### src/rtl/game_pkg.sv
// game_pkg: shared scheduler state type and LFSR seeding constants.
package game_pkg;
  typedef enum logic [1:0] {SEED, WARM, IDLE, SCAN} sched_state_t;
  localparam int RW_DEF = 6;
  localparam logic [RW_DEF-1:0] SEED_FALLBACK = 6'b000001;
endpackage

### src/rtl/lane_gap_counter.sv
// lane_gap_counter: per-lane saturating tick counter; eligible once GAP_MIN ticks have passed since the last spawn.
module lane_gap_counter #(
  parameter int GAP_MIN = 3
) (
  input  logic clock,
  input  logic reset,
  input  logic tick,
  input  logic clear,
  output logic eligible
);
  logic [3:0] gap;
  assign eligible = gap == 4'(GAP_MIN);
  always_ff @(posedge clock) begin
    if (reset) gap <= 4'(GAP_MIN);
    else if (clear) gap <= '0;
    else if (tick && !eligible) gap <= gap + 4'd1;
  end
endmodule

### src/rtl/spawn_scheduler.sv
// spawn_scheduler: round-robin obstacle spawner sharing one LFSR; optional SPAWN_SCHED_STATS_EN adds spawn/reseed counters.
module spawn_scheduler
  import game_pkg::*;
#(
  parameter int LANES   = 4,
  parameter int GAP_MIN = 3,
  parameter int RW      = RW_DEF
) (
  input  logic               clock,
  input  logic               reset,
  input  logic               tick,
  input  logic               enable,
  input  logic [RW-1:0]      seed,
  input  logic [RW-1:0]      rnd,
  output logic               rng_load,
  output logic [RW-1:0]      rng_start,
  input  logic [LANES*RW-1:0] density,
  output logic [LANES-1:0]   spawn,
  output logic               busy
`ifdef SPAWN_SCHED_STATS_EN
  ,
  output logic [15:0]        spawn_total,
  output logic [7:0]         rng_reseeds
`endif
);
  localparam int IW = LANES > 1 ? $clog2(LANES) : 1;
  sched_state_t state, state_n;
  logic warm, warm_n;
  logic [IW-1:0] ptr, ptr_n, idx, idx_n, cnt, cnt_n;
  logic pending, pending_n, fire, zero;
  logic [LANES-1:0] eligible, clear, spawn_n;
  assign zero      = rnd == '0;
  assign fire      = eligible[idx] && (rnd < density[idx*RW +: RW]);
  assign busy      = state != IDLE;
  assign rng_load  = (state == SEED) && !reset;
  assign rng_start = seed == '0 ? RW'(SEED_FALLBACK) : seed;
  for (genvar i = 0; i < LANES; i++) begin : g_gap
    lane_gap_counter #(.GAP_MIN(GAP_MIN)) u_gap (
      .clock(clock), .reset(reset), .tick(tick), .clear(clear[i]), .eligible(eligible[i])
    );
  end
  always_comb begin
    state_n   = state;
    warm_n    = 1'b0;
    ptr_n     = ptr;
    idx_n     = idx;
    cnt_n     = cnt;
    pending_n = pending | (tick & busy);
    spawn_n   = '0;
    clear     = '0;
    case (state)
      SEED: state_n = WARM;
      WARM: begin
        warm_n  = !warm;
        state_n = warm ? IDLE : WARM;
      end
      IDLE: if ((tick || pending) && enable) begin
        pending_n = 1'b0;
        idx_n     = ptr;
        cnt_n     = '0;
        state_n   = SCAN;
      end
      SCAN: if (zero) begin
        // LFSR locked at zero: abandon the round and rerun it after reseeding
        state_n   = SEED;
        pending_n = 1'b1;
      end else if (fire) begin
        spawn_n[idx] = 1'b1;
        clear[idx]   = 1'b1;
        ptr_n        = idx == IW'(LANES-1) ? '0 : idx + 1'b1;
        state_n      = IDLE;
      end else begin
        idx_n   = idx == IW'(LANES-1) ? '0 : idx + 1'b1;
        cnt_n   = cnt + 1'b1;
        state_n = cnt == IW'(LANES-1) ? IDLE : SCAN;
      end
      default: state_n = SEED;
    endcase
  end
  always_ff @(posedge clock) begin
    if (reset) begin
      state   <= SEED;
      warm    <= 1'b0;
      ptr     <= '0;
      idx     <= '0;
      cnt     <= '0;
      pending <= 1'b0;
      spawn   <= '0;
    end else begin
      state   <= state_n;
      warm    <= warm_n;
      ptr     <= ptr_n;
      idx     <= idx_n;
      cnt     <= cnt_n;
      pending <= pending_n;
      spawn   <= spawn_n;
    end
  end
`ifdef SPAWN_SCHED_STATS_EN
  always_ff @(posedge clock) begin
    if (reset) begin
      spawn_total <= '0;
      rng_reseeds <= '0;
    end else begin
      if (|spawn && spawn_total != 16'hFFFF) spawn_total <= spawn_total + 16'd1;
      if (state == SCAN && zero && rng_reseeds != 8'hFF) rng_reseeds <= rng_reseeds + 8'd1;
    end
  end
`endif
endmodule

### config.mk
export PLATFORM = ihp-sg13g2
export DESIGN_NAME = spawn_scheduler
export DESIGN_NICKNAME = d
export VERILOG_FILES = /design/src/rtl/game_pkg.sv /design/src/rtl/lane_gap_counter.sv /design/src/rtl/spawn_scheduler.sv
export SDC_FILE = /design/constraint.sdc
export NUM_CORES = 1
export LEC_CHECK = 0
export BUFFER_PORTS_ARGS = -buffer_cell sg13g2_buf_4
export CORE_MARGIN = 20
export CORE_UTILIZATION = 50
export CTS_CLUSTER_DIAMETER = 40
export DETAILED_ROUTE_END_ITERATION = 10
export GPL_ROUTABILITY_DRIVEN = 0
export PLACE_DENSITY = 0.78
export SYNTH_ARGS = -nofsm -noshare
export SYNTH_HDL_FRONTEND = slang
export SYNTH_SLANG_ARGS = --single-unit
export TNS_END_PERCENT = 50
### constraint.sdc
create_clock -name clock -period 1.7 [get_ports clock]
set_clock_uncertainty 0.2 [all_clocks]
set_input_delay 0 -clock clock [delete_from_list [all_inputs] [get_ports clock]]
set_output_delay 0 -clock clock [all_outputs]
set_load 0.05 [all_outputs]
==> qor.yml, run 1 <==
sta:
  slew_headroom: 0.9051
  post-route-min-period_ps: 1683
  grt_setup_unrepaired: "true"
  setup_viol: 0
  final.setup.tns_ps: 0
  timing.fmax_mhz: 594.1
  finalHoldViolCount: 0
  number_of_max_fanout_violations_in_the_final_report: 0
  share_of_the_clock_period_used_by_the_worst_path: 0.9902
  timing.final.max_slew_violations: 0
  worst_pin_slew_ps: 237.9
synthesis:
  synth.area.top_cells: "sg13g2_dfrbpq_1 (41%), sg13g2_mux4_1 (6.3%), sg13g2_a21oi_1 (4.3%)"
  synthCells: 245
  synth_top_area_share: 0.4056
  seq_area_frac_synth: 0.4056
  yosys_register_bits: 30
  yosys_warnings: 1
  ys_types: 29
  synth_largest_area_cell: "sg13g2_dfrbpq_1"
  post_synth_instance_area_um2: 3623
  synthTopCellsByCount: "sg13g2_dfrbpq_1 (30), sg13g2_inv_1 (22), sg13g2_nor2_1 (21)"
  average_cell_area_after_synthesis_um2: 14.79
  ys.flop_type: "sg13g2_dfrbpq_1"
  synth.most_common_cell: "sg13g2_dfrbpq_1"
setup_path:
  worst_r2r_path_depth: 9
  crit_fanout: 8
  cp-end-kind: "flip-flop"
  data_required_critical_path_ps: 1580
  critical_path.max_stage_delay_ps: 260
  crit_cells: 9
  crit_path_top_delay_cell: "sg13g2_dfrbpq_2"
  worst-path-buf-inv: 2
  crit_path_launch_type: "flip-flop"
  critPathArrivalTime_ps: 1570
  path_cells: "mux4_1 -> nand2b_1 -> nand2_1 -> a22oi_1 -> buf_1 -> o21ai_1 -> buf_2 -> a21o_1 -> nand4_1"
  crit_family: "compound AO/OA/AOI/OAI gates"
  worst-setup-path-type: "flip-flop to flip-flop"
place:
  detailedPlacementHpwl_um: 5878
  placed_area_um2: 4567
  port-buffer-count: 51
  placed_cells_incl_taps: 327
global_routing:
  grt_antenna_before_repair: 0
  grt_pass1_wl_um: 11620
  grt_max_degree: 9
  grt_pass1_vias: 1903
  grt.total_usage: 0.06625
  remaining_global_route_overflow: 0
hold_path:
  hold_path_depth: 4
  worstHoldPathType: "input port to output port"
final_layout:
  final-instance-count-excl-fill: 357
  post-route-util: 0.7361
  ratio_of_cells_with_drive_above_1_in_the_final_layout: 0.2129
  antenna_cells: 0
  layout-area-overhead-vs-synth_pct: 37.01
  final_cell_area_um2: 4964
  design.final.nets: 397
drt:
  final_antenna_net_count: 0
  route.detailed.drc: 0
  firstDrtPassIters: 4
  avgRoutedWirePerCell_um: 20.90
  detailroute.via_count: 1965
  drt_first_iter_violations: 120
  drt-vias-per-instance: 5.504
  routed_wirelength_um: 7462
die:
  tapCellCount: 0
  placeableCoreArea_um2: 6744
  fp-row-count: 21
  floorplan.die.width_um: 125.1
  start_util: 0.5373
  die_height_um: 125.1
  top_level_ports: 52
  die-area_um2: 15660
clocking:
  cts.reportedPaths.clkPinSlew_ps: 40
  worstSkewPairLatency_ps: 220
  tritoncts: "done"
  root_buffer: "sg13g2_buf_4"
  tritoncts.num_buffers: 9
  clock_tree.buffer_depth: 2
  htree_levels: 3
  cts.sinks: 30
power_and_ir_drop:
  power.leakage_nw: 144.7
  power_density_nw_per_um2: 311.0
  total_power_w: 0.001544
  max-vdd-ir-drop_uv: 4560
job:
  maxCapViolations: 0
run_status:
  run_status: "complete, no violations"
## final cells by class
type                    instances  area, um2
repair buffers                 88       1125
inverters                      22      119.8
tie cells                      30      217.7
clock inverters                 2      10.89
flip-flops and latches         30       1473
clock buffers                   9      130.6
fillers                       321       1780
multi-input cells             176       1887
## worst paths after layout
check                                  endpoint  slack [ps]                 from
min reg2reg                     warm$_SDFF_PP0_          80      warm$_SDFF_PP0_
max          g_gap[0].u_gap.gap[1]$_SDFFE_PP1P_          20  idx[1]$_SDFFE_PP0P_
max reg2reg  g_gap[0].u_gap.gap[1]$_SDFFE_PP1P_          20  idx[1]$_SDFFE_PP0P_
min                                rng_start[0]          40              seed[0]
## flip-flops by register name, summed over array words and instances, names as in the netlist
signal,flops
cnt,2
g_gap.u_gap.gap,16
idx,2
pending,1
ptr,2
spawn,4
state,2
warm,1
## power breakdown
| group | internal, W | switching [W] | total [W] |
|---|---|---|---|
| Combinational | 0.000115 | 0.000105 | 0.000220 |
| Clock | 0.000196 | 0.000165 | 0.000362 |
| Sequential | 0.000949 | 0.0000136 | 0.000962 |
| Total | 0.00126 | 0.000284 | 0.00154 |
## repair_timing
| item | CTS | global route |
|---|---|---|
| pin swaps | 3 | 11 |
| endpoints found under the setup margin | 20 | 21 |
| hold buffers | 9 | 0 |
| gates resized for setup | 1 | 8 |
| hold endpoints to repair | 17 | 0 |
| setup buffers | 3 | 7 |
## worst register-to-register path: cells and delay by family, from the launching register on
family / cells / stage delay [ps]
AOI/OAI and AO/OA: 3 / 350
DFF: 1 / 260
muxes: 1 / 260
and+or+nand+nor: 3 / 240
buffers and inverters: 2 / 240
## kinds of logic (layout without fill, tap and decap cells)
group           after synthesis  after routing  share of synthesized area
compound gates               49             49                     0.1397
xor+xnor                      4              4                    0.01602
buf+inv                      38            121                    0.07662
flops                        30             30                     0.4056
mux                          10             10                    0.08313
other cells                   1             30                   0.002003
simple gates                113            113                     0.2769
## stage by stage
| stage | worst slack, ps | hold slack [ps] |
|---|---|---|
| 2_1_floorplan | 107.0 | -66.01 |
| 3_3_place_gp | -11.79 | -41.21 |
| 3_5_place_dp | -67.40 | -40.68 |
| 4_1_cts | 39.88 | 44.11 |
| 5_1_grt | -80.98 | 58.36 |
| 6_report | 16.64 | 39.59 |
## routing by layer
| layer | global-route usage | share of wire | routed length, um | vias up |
|---|---|---|---|---|
| Metal2 | 0.1749 | 0.56 | 4190 | 856 |
| Metal4 | 0.0003000 | 0.018 | 133 | 0 |
| Metal5 | 0 | 0 | 0 | - |
| Metal1 | - | - | - | 1077 |
| Metal3 | 0.09934 | 0.42 | 3138 | 32 |
## cells in the final DEF (no fill, tap or decap), types with 10 or more instances in the layout
cell type	n
sg13g2_a21oi_1	17
sg13g2_buf_1	20
sg13g2_buf_4	61
sg13g2_dfrbpq_1	28
sg13g2_inv_1	24
sg13g2_nand2_1	20
sg13g2_nand2b_1	12
sg13g2_nand3_1	14
sg13g2_nor2_1	19
sg13g2_nor3_1	10
sg13g2_o21ai_1	15
sg13g2_tiehi	30
No activity file was read; power rests on OpenSTA's default activity.
==> run 2: changes to the inputs <==
CORE_ASPECT_RATIO = 1.5   (was unset)
REMOVE_ABC_BUFFERS = 1   (was unset)
==> run 2 against run 1 <==
  * Via count grew 4.0%
  * Core utilization shrank 0.16 points
  * Combinational power hardly changed
  * Register-to-register slack hardly changed
  * Sequential share of layout area down 0.15 points
  * Cell area grew 0.51%
  * Clock power is essentially flat
==> qor.yml, run 2 (synthesis gave the netlist of run 1 again) <==
final_layout:
  most-common-layout-cells: "sg13g2_buf_4 (60), sg13g2_tiehi (30), sg13g2_dfrbpq_1 (28)"
  design.final.nets: 400  # +0.76%
  largest_register: "g_gap.u_gap.gap"
  top_regs: "g_gap.u_gap.gap (16), spawn (4)"
  largest_register_ff_count: 16  # unchanged
  antenna_cells: 0  # unchanged
  final_common_cell: "sg13g2_buf_4"
  ratio_of_cells_with_drive_above_1_in_the_final_layout: 0.2139  # +0.001004
  layout-area-overhead-vs-synth_pct: 37.71
die:
  start_util: 0.5334  # -0.003874
  fp-row-count: 26  # +24%
  floorplan.die.width_um: 109.5  # -12%
  die-area_um2: 15800  # +0.90%
  placeableCoreArea_um2: 6793  # +0.73%
  top_level_ports: 52  # unchanged
  tapCellCount: 0  # unchanged
  die_height_um: 144.3  # +15%
sta:
  timing.fmax_mhz: 593.1  # -0.17%
  timing.hold.ws_ps: 36.09  # -3.495 ps
  grt_setup_unrepaired: "true"
  timing.final.max_slew_violations: 0  # unchanged
  share_of_the_clock_period_used_by_the_worst_path: 0.9919  # +0.001670
  setup_viol: 0  # unchanged
  finalHoldViolCount: 0  # unchanged
  number_of_max_fanout_violations_in_the_final_report: 0  # unchanged
  worst_pin_slew_ps: 233.8  # -4.028 ps
  slew_headroom: 0.9067  # +0.001607
  post-route-min-period_ps: 1686  # +2.839 ps
  final.setup.worst_slack_ps: 13.80  # -2.839 ps
drt:
  detailroute.via_count: 2043  # +4.0%
  drt_first_iter_violations: 72  # -40%
  route.detailed.drc: 0  # unchanged
  final_antenna_net_count: 0  # unchanged
  routed_wirelength_um: 7801  # +4.5%
  drt-vias-per-instance: 5.675  # +3.1%
  firstDrtPassIters: 4  # unchanged
  avgRoutedWirePerCell_um: 21.67  # +3.7%
global_routing:
  grt_pass1_vias: 1923  # +1.1%
  grt.total_usage: 0.06948  # +0.003233
  remaining_global_route_overflow: 0  # unchanged
  grt_max_degree: 9  # unchanged
  grt_pass1_wl_um: 11960  # +2.9%
  grt_antenna_before_repair: 0  # unchanged
power_and_ir_drop:
  max-vdd-ir-drop_uv: 3710  # -19%
  power.leakage_nw: 139.6  # -3.5%
  power_density_nw_per_um2: 310.2  # -0.28%
  total_power_w: 0.001548  # +0.23%
setup_path:
  worst-setup-path-type: "flip-flop to flip-flop"
  data_required_critical_path_ps: 1580  # about the same
  cp-end-kind: "flip-flop"
  crit_path_launch_type: "flip-flop"
  crit_fanout: 5  # -3
  setup.reg_to_reg.worst_slack_ps: 10  # about the same
  critPathArrivalTime_ps: 1560  # about the same
clocking:
  tritoncts: "done"
  cts.sinks: 30  # unchanged
  htree_levels: 3  # unchanged
  tritoncts.num_buffers: 9  # unchanged
  cts.reportedPaths.clkPinSlew_ps: 40  # about the same
  worstSkewPairLatency_ps: 220  # about the same
  clock_tree.buffer_depth: 2  # unchanged
  root_buffer: "sg13g2_buf_4"
job:
  maxCapViolations: 0  # unchanged
place:
  detailedPlacementHpwl_um: 6350  # +8.0%
  pre_cts_slack_ps: -40.03  # +27.37 ps
  port-buffer-count: 51  # unchanged
hold_path:
  worstHoldPathType: "input port to output port"
run_status:
  run_status: "complete, no violations"
run 2: metal layers:
layer	track usage	up-vias	wire (um)
Metal5	0	-	0
Metal4	0	0	318
Metal3	0.09901	58	3331
Metal2	0.1906	897	4151
Metal1	-	1088	-
run 2: area by class of cell:
class | instances | area, um2
clock buffers | 9 | 130.6
clock inverters | 2 | 10.89
fillers | 352 | 1804
inverters | 22 | 119.8
multi-input cells | 176 | 1896
flip-flops and latches | 30 | 1473
tie cells | 30 | 217.7
repair buffers | 91 | 1141
run 2: worst paths after layout:
check	endpoint	startpoint	cells after the start
max	g_gap[0].u_gap.gap[1]$_SDFFE_PP1P_	idx[1]$_SDFFE_PP0P_	7
min reg2reg	warm$_SDFF_PP0_	warm$_SDFF_PP0_	1
min	rng_start[0]	seed[0]	4
max reg2reg	g_gap[0].u_gap.gap[1]$_SDFFE_PP1P_	idx[1]$_SDFFE_PP0P_	7
run 2: critical path, cell delays in order (launching register included):
cell             delay [ps]
sg13g2_dfrbpq_2         240
sg13g2_mux4_1           260
sg13g2_nand2b_2         130
sg13g2_a21oi_2           80
sg13g2_o21ai_1          120
sg13g2_o21ai_1          240
sg13g2_a21o_1           170
sg13g2_nand4_1          110
run 2: what timing repair did:
item                                   in CTS  in global routing
hold buffers                                9                  0
setup buffers                               0                  3
pin swaps                                   0                  3
setup endpoints to repair                  13                 24
endpoints found under the hold margin      26                  0
resized for setup                           2                  7
run 2: power by group:
part | internal [W] | switching [W]
logic | 0.000115 | 0.000108
registers | 0.000949 | 0.0000115
clock network | 0.000196 | 0.000167
run 2: per-stage QoR:
step           setup TNS [ps]  area (um2)  instances  utilization
2_1_floorplan          -428.1        3676        258            -
3_3_place_gp           -15.19        4643        337       0.6835
3_5_place_dp           -80.63        4643        337       0.6835
4_1_cts                     0        4935        357       0.7265
5_1_grt                -484.1        4990        360       0.7345
6_report                    0        4990        360       0.7345
==> run 3: changes to the inputs <==
SETUP_SLACK_MARGIN = 0.5   (was unset)
==> run 3 against run 2 <==
  * The flow now finishes with violations (setup timing)
  * Critical endpoint is now ptr[0]$_SDFFE_PP0P_
  * Wire length rose by 4.3%
  * Critical path depth rose by 1
  * Highest routed layer unchanged
  * Cell area rose by 2.8%
  * Sequential cell count did not move
  * Largest power group unchanged
  * Largest cell class unchanged
==> qor.yml, run 3 (synthesis gave the netlist of run 1 again) <==
run_status:
  run_status: "finished with violations"
  violations: "setup timing"
final_layout:
  layout-area-overhead-vs-synth_pct: 41.56
  top_regs: "g_gap.u_gap.gap (16), spawn (4)"
  ratio_of_cells_with_drive_above_1_in_the_final_layout: 0.2316  # +0.01772
  final_common_cell: "sg13g2_buf_4"
  filler_cell_count: 342  # -2.8%
  largest_register: "g_gap.u_gap.gap"
  design.final.nets: 407  # +1.8%
  antenna_cells: 0  # unchanged
  largest_register_ff_count: 16  # unchanged
  most-common-layout-cells: "sg13g2_buf_4 (60), sg13g2_tiehi (30), sg13g2_dfrbpq_1 (28)"
clocking:
  clock_tree.buffer_depth: 2  # unchanged
  htree_levels: 3  # unchanged
  cts.reportedPaths.clkPinSlew_ps: 40  # about the same
  root_buffer: "sg13g2_buf_4"
  tritoncts: "done"
  worstSkewPairLatency_ps: 220  # about the same
  tritoncts.num_buffers: 9  # unchanged
  cts.sinks: 30  # unchanged
drt:
  detail_route.wirelength.metal2_um: 4407  # +6.2%
  metal4_wire_length_um: 379  # +19%
  final_antenna_net_count: 0  # unchanged
  drt_first_iter_violations: 90  # +25%
  routed_wirelength_um: 8136  # +4.3%
  firstDrtPassIters: 4  # unchanged
  avgRoutedWirePerCell_um: 22.17  # +2.3%
  drt-vias-per-instance: 5.659  # -0.27%
  metal3WireLength_um: 3350  # +0.57%
  route.detailed.drc: 0  # unchanged
  detailroute.via_count: 2077  # +1.7%
sta:
  number_of_max_fanout_violations_in_the_final_report: 0  # unchanged
  timing.final.max_slew_violations: 0  # unchanged
  share_of_the_clock_period_used_by_the_worst_path: 1.008  # +0.01574
  finalHoldViolCount: 0  # unchanged
  grt_setup_unrepaired: "true"
  final.setup.worst_slack_ps: -12.95  # -26.75 ps
  timing.fmax_mhz: 583.8  # -1.6%
  setup_viol: 1  # +1
  post-route-min-period_ps: 1713  # +26.75 ps
  final.setup.tns_ps: -12.95  # -12.95 ps
  worst_pin_slew_ps: 236.1  # +2.289 ps
  slew_headroom: 0.9058  # -0.0009130
power_and_ir_drop:
  power_density_nw_per_um2: 303.8  # -2.1%
  max-vdd-ir-drop_uv: 3680  # -0.81%
  power.leakage_nw: 134.0  # -4.0%
global_routing:
  grt_antenna_before_repair: 0  # unchanged
  remaining_global_route_overflow: 0  # unchanged
  grt_pass1_vias: 1981  # +3.0%
  grt_max_degree: 9  # unchanged
  grt_pass1_wl_um: 12420  # +3.9%
  grt.total_usage: 0.07186  # +0.002380
die:
  die-area_um2: 15800  # unchanged
  die_height_um: 144.3  # unchanged
  tapCellCount: 0  # unchanged
  placeableCoreArea_um2: 6793  # unchanged
  floorplan.die.width_um: 109.5  # unchanged
  start_util: 0.5334  # unchanged
  top_level_ports: 52  # unchanged
  fp-row-count: 26  # unchanged
setup_path:
  crit_fanout: 5  # unchanged
  worst-setup-path-type: "flip-flop to flip-flop"
  worst_r2r_path_depth: 8  # +1
  setup.reg_to_reg.worst_slack_ps: -10  # -30 ps
  cpMostUsedCell: "sg13g2_o21ai_1"
  timing.rr.end: "ptr[0]$_SDFFE_PP0P_"
  critical_path.max_stage_delay_ps: 270  # about the same
  critPathArrivalTime_ps: 1610  # +50 ps
  data_required_critical_path_ps: 1590  # about the same
  cp-end-kind: "flip-flop"
  crit_path_launch_type: "flip-flop"
  reg2reg_from: "idx[1]$_SDFFE_PP0P_"
  path_cells: "mux4_1 -> nand2b_2 -> a21oi_2 -> o21ai_1 -> o21ai_1 -> buf_2 -> mux2_1 -> nor2_2"
  crit_path_top_delay_cell: "sg13g2_mux4_1"
hold_path:
  worstHoldPathType: "input port to flip-flop"
  min_delay_worst_endpoint: "state[1]$_SDFFE_PP0P_"
  worstHoldStart: "rnd[0]"
  hold_path_depth: 6  # +2
job:
  maxCapViolations: 0  # unchanged
place:
  pre_cts_slack_ps: -40.03  # unchanged
  detailedPlacementHpwl_um: 6350  # unchanged
  port-buffer-count: 51  # unchanged
-- run 3: changes by cell type in the layout (fill, tap and decap cells not counted), sizes merged --
cell,before,now
buf,91,92
dlygate4sd3,9,15
-- run 3: routing by layer --
metal   GRT usage  part of all wire  up-vias
Metal1          -                 -     1101
Metal2     0.1965              0.54      910
Metal3     0.1028              0.41       66
Metal4          0             0.047        0
Metal5          0                 0        -
-- run 3: cell type report --
cell class / instances / area, um2 / area share
inverter: 22 / 119.8 / 0.02335
clock inverter: 2 / 10.89 / 0.002122
clock buffer: 9 / 130.6 / 0.02547
multi-input combinational: 176 / 1931 / 0.3764
timing repair buffer: 98 / 1246 / 0.2430
sequential: 30 / 1473 / 0.2872
tie: 30 / 217.7 / 0.04245
-- run 3: how the worst max path moves through the flow --
| stage | startpoint | end | slack [ps] |
|---|---|---|---|
| 4_1_cts | idx[1]$_SDFFE_PP0P_ | g_gap[0].u_gap.gap[1]$_SDFFE_PP1P_ | 20 |
| 3_5_place_dp | idx[1]$_SDFFE_PP0P_ | g_gap[0].u_gap.gap[1]$_SDFFE_PP1P_ | -40 |
| 6_report | idx[1]$_SDFFE_PP0P_ | ptr[0]$_SDFFE_PP0P_ | -10 |
| 2_1_floorplan | idx[1]$_SDFFE_PP0P_ | ptr[0]$_SDFFE_PP0P_ | -90 |
| 3_3_place_gp | idx[0]$_SDFFE_PP0P_ | g_gap[0].u_gap.gap[1]$_SDFFE_PP1P_ | -10 |
| 5_1_grt | idx[1]$_SDFFE_PP0P_ | ptr[0]$_SDFFE_PP0P_ | -80 |
-- run 3: worst max-delay path, delay by kind of cell (launching register included) --
family                 cells  cell delay (ps)
AOI/OAI and AO/OA          3              350
buffers and inverters      1              140
DFF                        1              240
muxes                      2              460
and+or+nand+nor            2              210
-- run 3: power breakdown --
| group | switching [W] | internal (W) |
|---|---|---|
| Sequential | 0.0000116 | 0.000949 |
| Clock | 0.000168 | 0.000197 |
| Combinational | 0.000112 | 0.000122 |
| Total | 0.000291 | 0.00127 |
-- run 3: repair_timing --
action / 4_1_cts / 5_1_grt
pin swaps: 10 / 10
resized for setup: 10 / 7
hold endpoints to repair: 26 / 0
hold buffers: 15 / 0
setup buffers: 4 / 0
setup endpoints to repair: 27 / 28
-- run 3: through the flow --
| step | cells | instance area [um2] | hold slack [ps] | utilization | power (W) |
|---|---|---|---|---|---|
| after detailed placement | 337 | 4643 | -40.71 | 0.6835 | 0.001175 |
| after global placement | 337 | 4643 | -41.67 | 0.6835 | 0.001171 |
| after CTS | 367 | 5095 | 22.92 | 0.7500 | 0.001566 |
| after global routing | 367 | 5129 | 8.540 | 0.7551 | 0.001613 |
| final | 367 | 5129 | 16.62 | 0.7551 | 0.001558 |
| after floorplan | 258 | 3676 | -200.0 | - | 0.001062 |
